<file path="src/rtl/codificador_pkg.sv">
// codificador_pkg: encoding modes and shared widths for the stream encoder
package codificador_pkg;
  typedef logic [1:0] mode_t;
  localparam mode_t MODE_IDENT  = 2'd0;
  localparam mode_t MODE_GRAY   = 2'd1;
  localparam mode_t MODE_EXCESS = 2'd2;
  localparam mode_t MODE_NEG    = 2'd3;
  localparam int COUNT_W = 16;
endpackage

</file>
<file path="src/rtl/codificador_core.sv">
// codificador_core: combinational word encoder (identity, Gray, excess-OFFSET, negate)
module codificador_core
  import codificador_pkg::*;
#(
  parameter int WIDTH  = 4,
  parameter int OFFSET = 3
) (
  input  logic [WIDTH-1:0] x,
  input  mode_t            mode,
  output logic [WIDTH-1:0] y,
  output logic             ovf
);
  localparam logic [WIDTH:0]   OFF_EXT  = (WIDTH+1)'(OFFSET);
  localparam logic [WIDTH-1:0] MOST_NEG = {1'b1, {(WIDTH-1){1'b0}}};
  logic [WIDTH:0]   sum;
  logic [WIDTH-1:0] gray;
  logic [WIDTH-1:0] neg;
  always_comb begin
    sum  = {1'b0, x} + OFF_EXT;
    gray = x ^ (x >> 1);
    neg  = ~x + 1'b1;
    y    = (mode == MODE_IDENT)  ? x :
           (mode == MODE_GRAY)   ? gray :
           (mode == MODE_EXCESS) ? sum[WIDTH-1:0] : neg;
    ovf  = (mode == MODE_EXCESS) ? sum[WIDTH] :
           (mode == MODE_NEG)    ? (x == MOST_NEG) : 1'b0;
  end
endmodule

</file>
<file path="src/rtl/codificador_stream.sv">
// codificador_stream: handshaked encoder feeding a DEPTH-entry output FIFO
module codificador_stream
  import codificador_pkg::*;
#(
  parameter int WIDTH  = 4,
  parameter int DEPTH  = 4,
  parameter int OFFSET = 3
) (
  input  logic                     clk,
  input  logic                     reset,
  input  logic                     in_valid,
  output logic                     in_ready,
  input  logic [WIDTH-1:0]         in_data,
  input  logic [1:0]               mode,
  output logic                     out_valid,
  input  logic                     out_ready,
  output logic [WIDTH-1:0]         out_data,
  output logic                     out_ovf,
  output logic [$clog2(DEPTH):0]   level,
  output logic [COUNT_W-1:0]       count
);
  localparam int AW = $clog2(DEPTH);
  localparam int LW = AW + 1;
  logic [WIDTH-1:0]   data_q [DEPTH];
  logic               ovf_q  [DEPTH];
  logic [AW-1:0]      wr_ptr_q, wr_ptr_d, rd_ptr_q, rd_ptr_d;
  logic [LW-1:0]      level_q, level_d;
  logic [COUNT_W-1:0] count_q, count_d;
  logic [WIDTH-1:0]   enc_y;
  logic               enc_ovf;
  logic               push, pop;
  codificador_core #(.WIDTH(WIDTH), .OFFSET(OFFSET)) u_core (
    .x    (in_data),
    .mode (mode),
    .y    (enc_y),
    .ovf  (enc_ovf)
  );
  always_comb begin
    in_ready  = (level_q != LW'(DEPTH));
    out_valid = (level_q != '0);
    push      = in_valid && in_ready;
    pop       = out_valid && out_ready;
    wr_ptr_d  = push ? wr_ptr_q + 1'b1 : wr_ptr_q;
    rd_ptr_d  = pop ? rd_ptr_q + 1'b1 : rd_ptr_q;
    level_d   = level_q + LW'(push) - LW'(pop);
    count_d   = push ? count_q + 1'b1 : count_q;
    out_data  = out_valid ? data_q[rd_ptr_q] : '0;
    out_ovf   = out_valid && ovf_q[rd_ptr_q];
    level     = level_q;
    count     = count_q;
  end
  // Storage needs no reset: the head is masked whenever level is zero.
  always_ff @(posedge clk) begin
    if (push) begin
      data_q[wr_ptr_q] <= enc_y;
      ovf_q[wr_ptr_q]  <= enc_ovf;
    end
  end
  always_ff @(posedge clk or negedge reset) begin
    if (!reset) begin
      wr_ptr_q <= '0;
      rd_ptr_q <= '0;
      level_q  <= '0;
      count_q  <= '0;
    end else begin
      wr_ptr_q <= wr_ptr_d;
      rd_ptr_q <= rd_ptr_d;
      level_q  <= level_d;
      count_q  <= count_d;
    end
  end
endmodule

</file>
<file path="config.mk">
export PLATFORM = ihp-sg13g2
export DESIGN_NAME = codificador_stream
export DESIGN_NICKNAME = d
export VERILOG_FILES = /design/src/rtl/codificador_pkg.sv /design/src/rtl/codificador_core.sv /design/src/rtl/codificador_stream.sv
export SDC_FILE = /design/constraint.sdc
export NUM_CORES = 1
export LEC_CHECK = 0
export ABC_CLOCK_PERIOD_IN_PS = 1270
export BUFFER_PORTS_ARGS = -buffer_cell sg13g2_buf_2
export CORE_AREA = 30 30 132 135
export DETAILED_ROUTE_END_ITERATION = 8
export DIE_AREA = 0 0 162 165
export PLACE_DENSITY = 0.54
export SLEW_MARGIN = 5
export SYNTH_ARGS = -nofsm -noshare
export SYNTH_HDL_FRONTEND = slang
export SYNTH_SLANG_ARGS = --single-unit
</file>
<file path="constraint.sdc">
create_clock -name clk -period 1.27 [get_ports clk]
set_input_delay 0.1905 -clock clk [delete_from_list [all_inputs] [get_ports clk]]
set_output_delay 0.1905 -clock clk [all_outputs]
set_load 0.05 [all_outputs]
</file>
==> results of run 1 <==
[area by class of cell]
class                           instances  area, um^2
Clock buffer                            9         131
Clock inverter                          5        27.2
Fill cell                             648        5910
Inverter                                5        27.2
Multi-Input combinational cell        122        1580
Sequential cell                        43        2110
Tie cell                               20         145
Timing Repair Buffer                   50         454
[per-stage QoR]
stage,cell area [um^2],total power (uW)
2_1_floorplan,3960,4090
3_3_place_gp,4290,4520
3_5_place_dp,4290,4530
4_1_cts,4450,5130
5_1_grt,4470,5350
6_report,4470,5090
[flip-flops by register name, indices dropped and copies added, names as in the netlist]
register  flops
level         3
rd_ptr_q      2
ovf_q         4
data_q       16
wr_ptr_q      2
count        16
[final timing paths]
kind	slack, ps	end	start
hold reg to reg	280	count[15]	count[15]
setup reg to reg	180	count[15]	level[0]
hold / removal	180	count[14]	reset
max in group asynchronous	800	wr_ptr_q[0]	reset
setup / recovery	100	out_data[3]	rd_ptr_q[0]
min in group clk	190	rd_ptr_q[1]	out_ready
[power by group through the flow]
stage               clock network [uW]  logic, uW  registers [uW]
floorplan                            0       1150            2940
global placement                     0       1730            2790
detailed placement                   0       1730            2790
CTS                                611       1750            2770
global route                       670       1860            2810
finish                             586       1740            2770
[kinds of logic after synthesis]
family	synth area share
flip-flops	0.551
buffers and inverters	0.0351
AO/OA/AOI/OAI	0.0464
other	0.00190
XOR/XNOR	0.0948
multiplexers	0.130
AND/OR/NAND/NOR	0.141
[metal layers]
metal   wire [um]  track usage  up-vias
Metal1          -            -      791
Metal2       3380       0.0873      614
Metal3       3040       0.0575       13
Metal4         78            0        4
Metal5         27            0        -
[cell usage in the layout, fill, tap and decap left out, types with 2 or more instances in the layout]
master           instances
sg13g2_nand2_1          16
sg13g2_mux4_1            5
sg13g2_a21oi_1           4
sg13g2_buf_1            11
sg13g2_dfrbpq_1         42
sg13g2_o21ai_1           9
sg13g2_xor2_1            3
sg13g2_nor3_1            3
sg13g2_nand3_1          10
sg13g2_inv_1            10
sg13g2_and3_1            3
sg13g2_buf_2            37
sg13g2_and4_1            2
sg13g2_mux2_1           17
sg13g2_nand4_1           2
sg13g2_nor2_1            5
sg13g2_nor2b_1           7
sg13g2_xnor2_1          22
sg13g2_tiehi            20
sg13g2_nor3_2            2
sg13g2_buf_4            10
sg13g2_a22oi_1           3
==> key figures, run 1 <==
Synth
  • Leading cell types by total area after synthesis: sg13g2_dfrbpq_1 55%, sg13g2_xnor2_1 8.3%, sg13g2_mux2_1 8.1%
  • Total of warnings raised by yosys: 1
  • Leading cell types by count after synthesis: 43 x sg13g2_dfrbpq_1, 22 x sg13g2_xnor2_1, 17 x sg13g2_mux2_1
  • Post-synthesis cell area: 0.00383 mm^2
  • Main flop type after synthesis: sg13g2_dfrbpq_1
  • Number of distinct standard cells referenced by the synthesized netlist: 32
  • Share of the synthesized area in the top cell type: 0.551
  • Leading cell type by number of instances after synthesis: sg13g2_dfrbpq_1
  • Proportion of synthesized chip area in sequential cells: 0.551
  • Count of state elements after synthesis: 43
  • Number of instances in the synthesized netlist: 178
  • Top cell type by total area after synthesis: sg13g2_dfrbpq_1
  • Average cell area after synthesis: 21.5 um^2

Clock tree
  • Quantity of hold-fixing buffers added after cts: 0
  • Later-pin clock latency in the skew report: 230 ps
  • Total number of H-tree levels: 3
  • Clock tree from TritonCTS: done
  • Number of post-CTS setup repair buffers: 0
  • Clock net sink count: 43
  • Post-CTS Resized: 2
  • Clock tree root buffer cell: sg13g2_buf_4
  • Max Buffers Root-to-Sink: 2
  • Total CTS buffers: 9
  • Clock slew at the register clock pins of the worst setup and hold paths: 40 ps

Power and ir drop
  • Combinational group share of total power: 0.341
  • Clock Power Share: 0.115
  • Leak: 0.388 uW
  • Internal power contribution: 3570 uW
  • Peak VDD IR: 0.00922 V
  • Power density over the cells: 1140 mW/mm^2
  • Register share of total power: 0.544
  • Power dissipated by switching net loads: 1520 uW
  • Switch share: 0.298

Floorplan
  • Number of well-tap cells placed: 0
  • Core footprint: 0.0104 mm^2
  • Die Height: 165 um
  • Boundary Pins: 36
  • Die span in x: 162 um
  • Initial core utilization: 0.368
  • Standard-cell rows: 27
  • Die area: 0.0267 mm^2

Final layout
  • Share of final-layout standard cells stronger than drive strength 1: 0.217
  • Layout Nets: 261
  • Final core utilization: 0.430
  • Post-route non-filler standard cell count: 254
  • ANT cells: 0
  • Area added between synthesis and finish: 16.8%

Placement
  • Port Buffer Count: 35
  • Number of placed instances with taps included: 240
  • Placed wire-length estimate: 4910 um
  • Worst setup slack before clock tree synthesis: 134 ps
  • Placer Congestion: 0.518

Global route
  • Number of global-route vias before repair: 1530
  • Combined global-route utilization of all metal layers: 0.0354
  • First-pass GRT wire length: 10200 um
  • Pin count of the biggest net entering global routing: 9
  • Total congestion overflow after global routing: 0
  • Antenna violations before repair: 0

STA
  • Final count of pins violating max slew: 0
  • Max-fanout violation count: 0
  • Final setup violation count: 0
  • Slew at the pin closest to its max-slew limit: 223 ps
  • Minimum hold slack: 185 ps
  • Setup tns final: 0 ps
  • Highest attainable clock frequency: 858 MHz
  • Final period util: 0.918
  • Max-Slew Margin vs Limit: 0.911
  • Worst Setup Slack, final: 104 ps
  • Tmin final: 1170 ps
  • Unrepaired setup endpoints after global routing: no
  • Worst Clk Skew: 2.90 ps
  • Endpoints failing hold: 0

Setup path
  • Buffers plus inverters on the worst setup path: 2
  • List of cells traversed by the critical path: buf_8 -> mux4_1 -> nor2b_1 -> buf_2
  • Largest delay contributor family on the critical path: buffers and inverters
  • Type of the setup path with the least slack: reg -> out
  • Endpoint class of the critical path: primary output
  • Crit path largest cell delay: 200 ps
  • Data required time of the critical path: 1080 ps
  • Crit path DAT: 980 ps
  • Number of cells on the worst reg-to-reg path: 6
  • Slowest cell on crit path: sg13g2_mux4_1
  • CP startpoint kind: flip-flop
  • Top fanout value on the critical path: 7
  • Stages on the worst setup path: 4

Drt
  • Via density per instance: 5.60
  • Post-Route WL: 6520 um
  • Pre-antenna DRT Iters: 7
  • Routed wire length per instance: 25.7 um
  • Via count of the routed design: 1422
  • Post-route DRC violation count: 0
  • Post-detailed-route count of antenna-violating nets: 0
  • Count of routing violations after the opening detailed-route iteration: 81

Worst hold path
  • Worst hold path type: in -> async

Outcome
  • Result of the run: completed

Job
  • Max-cap violation count: 0
Power figures use the tool's default switching activity.
==> run 2: changes to the inputs <==
Settings changed: CORE_AREA 30 30 132 135 to 30 30 147 121, DIE_AREA 0 0 162 165 to 0 0 177 151, PLACE_DENSITY 0.54 to 0.55.
==> key figures, run 2 (same netlist as run 1, synthesis figures left out) <==
Outcome
  • Result of the run: completed

Setup path
  • CP startpoint kind: flip-flop
  • Crit path DAT: 1010 ps
  • Number of cells on the worst reg-to-reg path: 5
  • Worst reg-to-reg setup slack: 180 ps
  • Type of the setup path with the least slack: reg -> out
  • CP Launch Point: rd_ptr_q[0]
  • Last element of the critical path: out_data[1]
  • Top fanout value on the critical path: 7
  • RR Endpoint: count[15]
  • Critical R2R Launch: count[3]
  • Endpoint class of the critical path: primary output
  • Data required time of the critical path: 1080 ps

STA
  • Setup tns final: 0 ps
  • Slew at the pin closest to its max-slew limit: 254 ps
  • Endpoints failing hold: 0
  • Highest attainable clock frequency: 836 MHz
  • Final count of pins violating max slew: 0
  • Worst Clk Skew: 3.04 ps
  • Max-fanout violation count: 0
  • Minimum hold slack: 200 ps
  • Final setup violation count: 0
  • Final period util: 0.942
  • Max-Slew Margin vs Limit: 0.899
  • Unrepaired setup endpoints after global routing: no
  • Tmin final: 1200 ps

Floorplan
  • Boundary Pins: 36
  • Core footprint: 0.0106 mm^2
  • Die Height: 151 um
  • Number of well-tap cells placed: 0
  • Die area: 0.0267 mm^2
  • Initial core utilization: 0.362
  • Die span in x: 177 um
  • Standard-cell rows: 24

Power and ir drop
  • Clock Power Share: 0.114
  • Power density over the cells: 1130 mW/mm^2
  • Switch share: 0.296
  • Peak VDD IR: 0.0119 V
  • Leak: 0.401 uW
  • Internal power contribution: 3540 uW
  • Combinational group share of total power: 0.329
  • Power dissipated by switching net loads: 1480 uW
  • Register share of total power: 0.557

Global route
  • Antenna violations before repair: 0
  • Total congestion overflow after global routing: 0
  • Combined global-route utilization of all metal layers: 0.0328
  • First-pass GRT wire length: 9580 um
  • Number of global-route vias before repair: 1482
  • Pin count of the biggest net entering global routing: 9

Final layout
  • Most frequent cells in the layout: 42 x sg13g2_dfrbpq_1, 36 x sg13g2_buf_2, 22 x sg13g2_xnor2_1
  • Layout Nets: 260
  • Area of combinational cells with multiple inputs: 0.00158 mm^2
  • ANT cells: 0
  • Most common library cell in the layout ignoring fill and taps: sg13g2_dfrbpq_1
  • Area added between synthesis and finish: 16.4%
  • Fillers: 663
  • Share of final-layout standard cells stronger than drive strength 1: 0.209
  • Area taken by flip-flops and latches: 0.00211 mm^2

Clock tree
  • Total number of H-tree levels: 3
  • Clock net sink count: 43
  • Quantity of hold-fixing buffers added after cts: 0
  • Later-pin clock latency in the skew report: 230 ps
  • Max Buffers Root-to-Sink: 2
  • Clock tree from TritonCTS: done
  • Clock tree root buffer cell: sg13g2_buf_4
  • Clock slew at the register clock pins of the worst setup and hold paths: 40 ps
  • Total CTS buffers: 9

Job
  • Max-cap violation count: 0

Drt
  • Post-detailed-route count of antenna-violating nets: 0
  • Via density per instance: 5.44
  • Via count of the routed design: 1376
  • Routed wire length per instance: 25.0 um
  • Post-route DRC violation count: 0
  • Count of routing violations after the opening detailed-route iteration: 38
  • Pre-antenna DRT Iters: 2
  • Post-Route WL: 6340 um

Placement
  • Port Buffer Count: 35
  • Placed wire-length estimate: 4950 um
  • Placer Congestion: 0.500

Worst hold path
  • Worst hold path type: in -> async
-- run 2: metal layers --
metal | vias to the layer above | wire length (um) | GRT usage | share of wire
Metal3 | 0 | 2900 | 0.0579 | 0.46
Metal5 | - | 0 | 0 | 0
Metal4 | 0 | 0 | 0 | 0
Metal1 | 785 | - | - | -
Metal2 | 591 | 3440 | 0.0753 | 0.54
-- run 2: per-stage QoR --
stage / setup WS (ps) / area (um^2) / power [uW] / std cells / util
floorplan: 5.10 / 3960 / 4090 / 197 / -
global placement: 164 / 4290 / 4500 / 238 / 0.405
detailed placement: 163 / 4290 / 4500 / 238 / 0.405
CTS: 29.3 / 4450 / 5080 / 252 / 0.420
global route: 4.05 / 4450 / 5270 / 253 / 0.421
finish: 73.8 / 4450 / 5020 / 253 / 0.421
-- run 2: cell type report --
cell class                      instances  area share
Clock buffer                            9      0.0293
Clock inverter                          5     0.00611
Inverter                                5     0.00611
Multi-Input combinational cell        122       0.354
Sequential cell                        43       0.473
Tie cell                               20      0.0326
Timing Repair Buffer                   49      0.0982
-- run 2: worst max-delay path: stages, from the launching register on --
cell and delay (ps):
sg13g2_dfrbpq_2 290, sg13g2_mux4_1 270, sg13g2_nor2b_1 80, sg13g2_buf_2 130
-- run 2: what timing repair did --
| action | in CTS | in global routing |
|---|---|---|
| resized for setup | 1 | 1 |
| setup buffers | 0 | 1 |
| hold endpoints to repair | 0 | 0 |
| cloned | 0 | 0 |
| setup endpoints to repair | 5 | 5 |
-- run 2: worst min-delay path by stage --
stage / to / slack [ps] / depth (start not counted)
after floorplan: data_q[1][1] / 260 / 2
after CTS: count[15] / 190 / 1
after global routing: count[15] / 180 / 1
after detailed placement: count[15] / 270 / 1
final: count[15] / 200 / 1
after global placement: count[15] / 270 / 1
-- run 2: power groups by stage --
stage	logic [uW]	registers [uW]	clock network, uW
3_5_place_dp	1670	2830	0
4_1_cts	1680	2810	595
6_report	1650	2800	572
3_3_place_gp	1670	2830	0
2_1_floorplan	1150	2940	0
5_1_grt	1780	2850	640
==> run 3: changes to the inputs <==
Settings changed: ABC_CLOCK_PERIOD_IN_PS 1270 to 1100, CORE_AREA 30 30 147 121 to 30 30 133 110, DIE_AREA 0 0 177 151 to 0 0 163 140, PLACE_DENSITY 0.55 to 0.72.
Clock period 1.27 ns to 1.1 ns, I/O delays scaled along.
==> key figures, run 3 (same netlist as run 1, synthesis figures left out) <==
Global route
  • Total congestion overflow after global routing: 0
  • Pin count of the biggest net entering global routing: 9
  • Number of global-route vias before repair: 1537
  • First-pass GRT wire length: 9710 um
  • Combined global-route utilization of all metal layers: 0.0388
  • Antenna violations before repair: 0

Final layout
  • ANT cells: 0
  • Post-route cell area: 0.00464 mm^2
  • Layout Nets: 266
  • Share of final-layout standard cells stronger than drive strength 1: 0.257
  • Area added between synthesis and finish: 21.2%
  • Final core utilization: 0.569
  • Most frequent cells in the layout: 37 x sg13g2_dfrbpq_1, 32 x sg13g2_buf_2, 22 x sg13g2_xnor2_1
  • Most common library cell in the layout ignoring fill and taps: sg13g2_dfrbpq_1
  • Fillers: 444

Floorplan
  • Initial core utilization: 0.469
  • Boundary Pins: 36
  • Core footprint: 0.00815 mm^2
  • Die span in x: 163 um
  • Die Height: 140 um
  • Number of well-tap cells placed: 0
  • Die area: 0.0228 mm^2
  • Standard-cell rows: 21

Drt
  • Post-route DRC violation count: 0
  • Pre-antenna DRT Iters: 5
  • Routed length on Metal2: 3310 um
  • Via count of the routed design: 1422
  • Post-Route WL: 6180 um
  • Amount of wire on Metal4 after detailed routing: 41 um
  • Via density per instance: 5.45
  • Sum of Metal3 wire segment lengths after detailed routing: 2830 um
  • Post-detailed-route count of antenna-violating nets: 0
  • Routed wire length per instance: 23.7 um
  • Count of routing violations after the opening detailed-route iteration: 55

STA
  • Max-fanout violation count: 0
  • Unrepaired setup endpoints after global routing: yes
  • Final period util: 0.995
  • Endpoints failing hold: 0
  • Slew at the pin closest to its max-slew limit: 238 ps
  • Tmin final: 1100 ps
  • Worst Clk Skew: 5.66 ps
  • Highest attainable clock frequency: 913 MHz
  • Final count of pins violating max slew: 0
  • Final setup violation count: 0
  • Worst Setup Slack, final: 4.97 ps
  • Max-Slew Margin vs Limit: 0.905
  • Minimum hold slack: 180 ps

Setup path
  • CP startpoint kind: flip-flop
  • Number of cells on the worst reg-to-reg path: 6
  • Crit path DAT: 930 ps
  • Critical R2R Launch: level[0]
  • Top fanout value on the critical path: 6
  • RR Endpoint: count[15]
  • Data required time of the critical path: 940 ps
  • CP Launch Point: rd_ptr_q[0]
  • Worst reg-to-reg setup slack: 70 ps
  • Endpoint class of the critical path: primary output
  • Type of the setup path with the least slack: reg -> out
  • Last element of the critical path: out_data[1]

Placement
  • Worst setup slack before clock tree synthesis: 11.0 ps
  • Instance area at placement: 0.00434 mm^2
  • Placed wire-length estimate: 4880 um
  • Port Buffer Count: 35
  • Placer Congestion: 0.507

Clock tree
  • Clock tree from TritonCTS: done
  • Clock slew at the register clock pins of the worst setup and hold paths: 40 ps
  • Clock tree root buffer cell: sg13g2_buf_4
  • Max Buffers Root-to-Sink: 2
  • Quantity of hold-fixing buffers added after cts: 0
  • Clock net sink count: 43
  • Total CTS buffers: 9
  • Later-pin clock latency in the skew report: 230 ps
  • Total number of H-tree levels: 3

Power and ir drop
  • Peak VDD IR: 0.00938 V
  • Power density over the cells: 1340 mW/mm^2
  • Leak: 0.246 uW

Job
  • Max-cap violation count: 0

Outcome
  • Result of the run: completed

Worst hold path
  • Worst hold path type: in -> reg
run 3: cell count changes in the layout (fill, tap and decap cells not counted), sizes merged:
cell  delta
buf      +8
run 3: how the worst min path moves through the flow:
| stage | from | cells past startpoint | slack [ps] | endpoint |
|---|---|---|---|---|
| floorplan | reset | 0 | 260 | count[0] |
| global placement | count[15] | 1 | 270 | count[15] |
| detailed placement | count[15] | 1 | 280 | count[15] |
| CTS | out_ready | 3 | 160 | rd_ptr_q[1] |
| global route | out_ready | 3 | 170 | rd_ptr_q[1] |
| finish | out_ready | 3 | 180 | rd_ptr_q[1] |
run 3: layout make-up:
class,count,area [um^2],area share
Timing Repair Buffer,55,579,0.125
Inverter,5,29.0,0.00626
Clock inverter,5,27.2,0.00587
Sequential cell,43,2120,0.456
Multi-Input combinational cell,122,1600,0.344
Clock buffer,11,145,0.0313
Tie cell,20,145,0.0313
run 3: power breakdown:
group / internal (uW) / switching [uW]
Combinational: 1190 / 1180
Sequential: 2910 / 264
Clock: 334 / 344
Total: 4440 / 1790
run 3: routing by layer:
metal | up-vias | global-route usage | share of wire
Metal4 | 0 | 0 | 0.0066
Metal3 | 6 | 0.0654 | 0.46
Metal1 | 803 | - | -
Metal5 | - | 0 | 0
Metal2 | 613 | 0.0925 | 0.53
run 3: repair_timing:
item,in CTS,in global routing
endpoints found under the setup margin,5,6
setup buffers,1,1
resized for setup,18,1
pin swaps,1,1
run 3: critical path, cell delays in order, from the launching register on:
cell	delay, ps
sg13g2_dfrbpq_1	190
sg13g2_buf_8	100
sg13g2_mux4_1	230
sg13g2_nor2b_2	100
sg13g2_buf_8	90
run 3: stage by stage:
step / instances / power [uW] / TNS, ps
floorplan: 197 / 4770 / -107
global placement: 243 / 5270 / 0
detailed placement: 243 / 5300 / 0
CTS: 260 / 6300 / -45.2
global route: 261 / 6530 / -223
finish: 261 / 6230 / 0
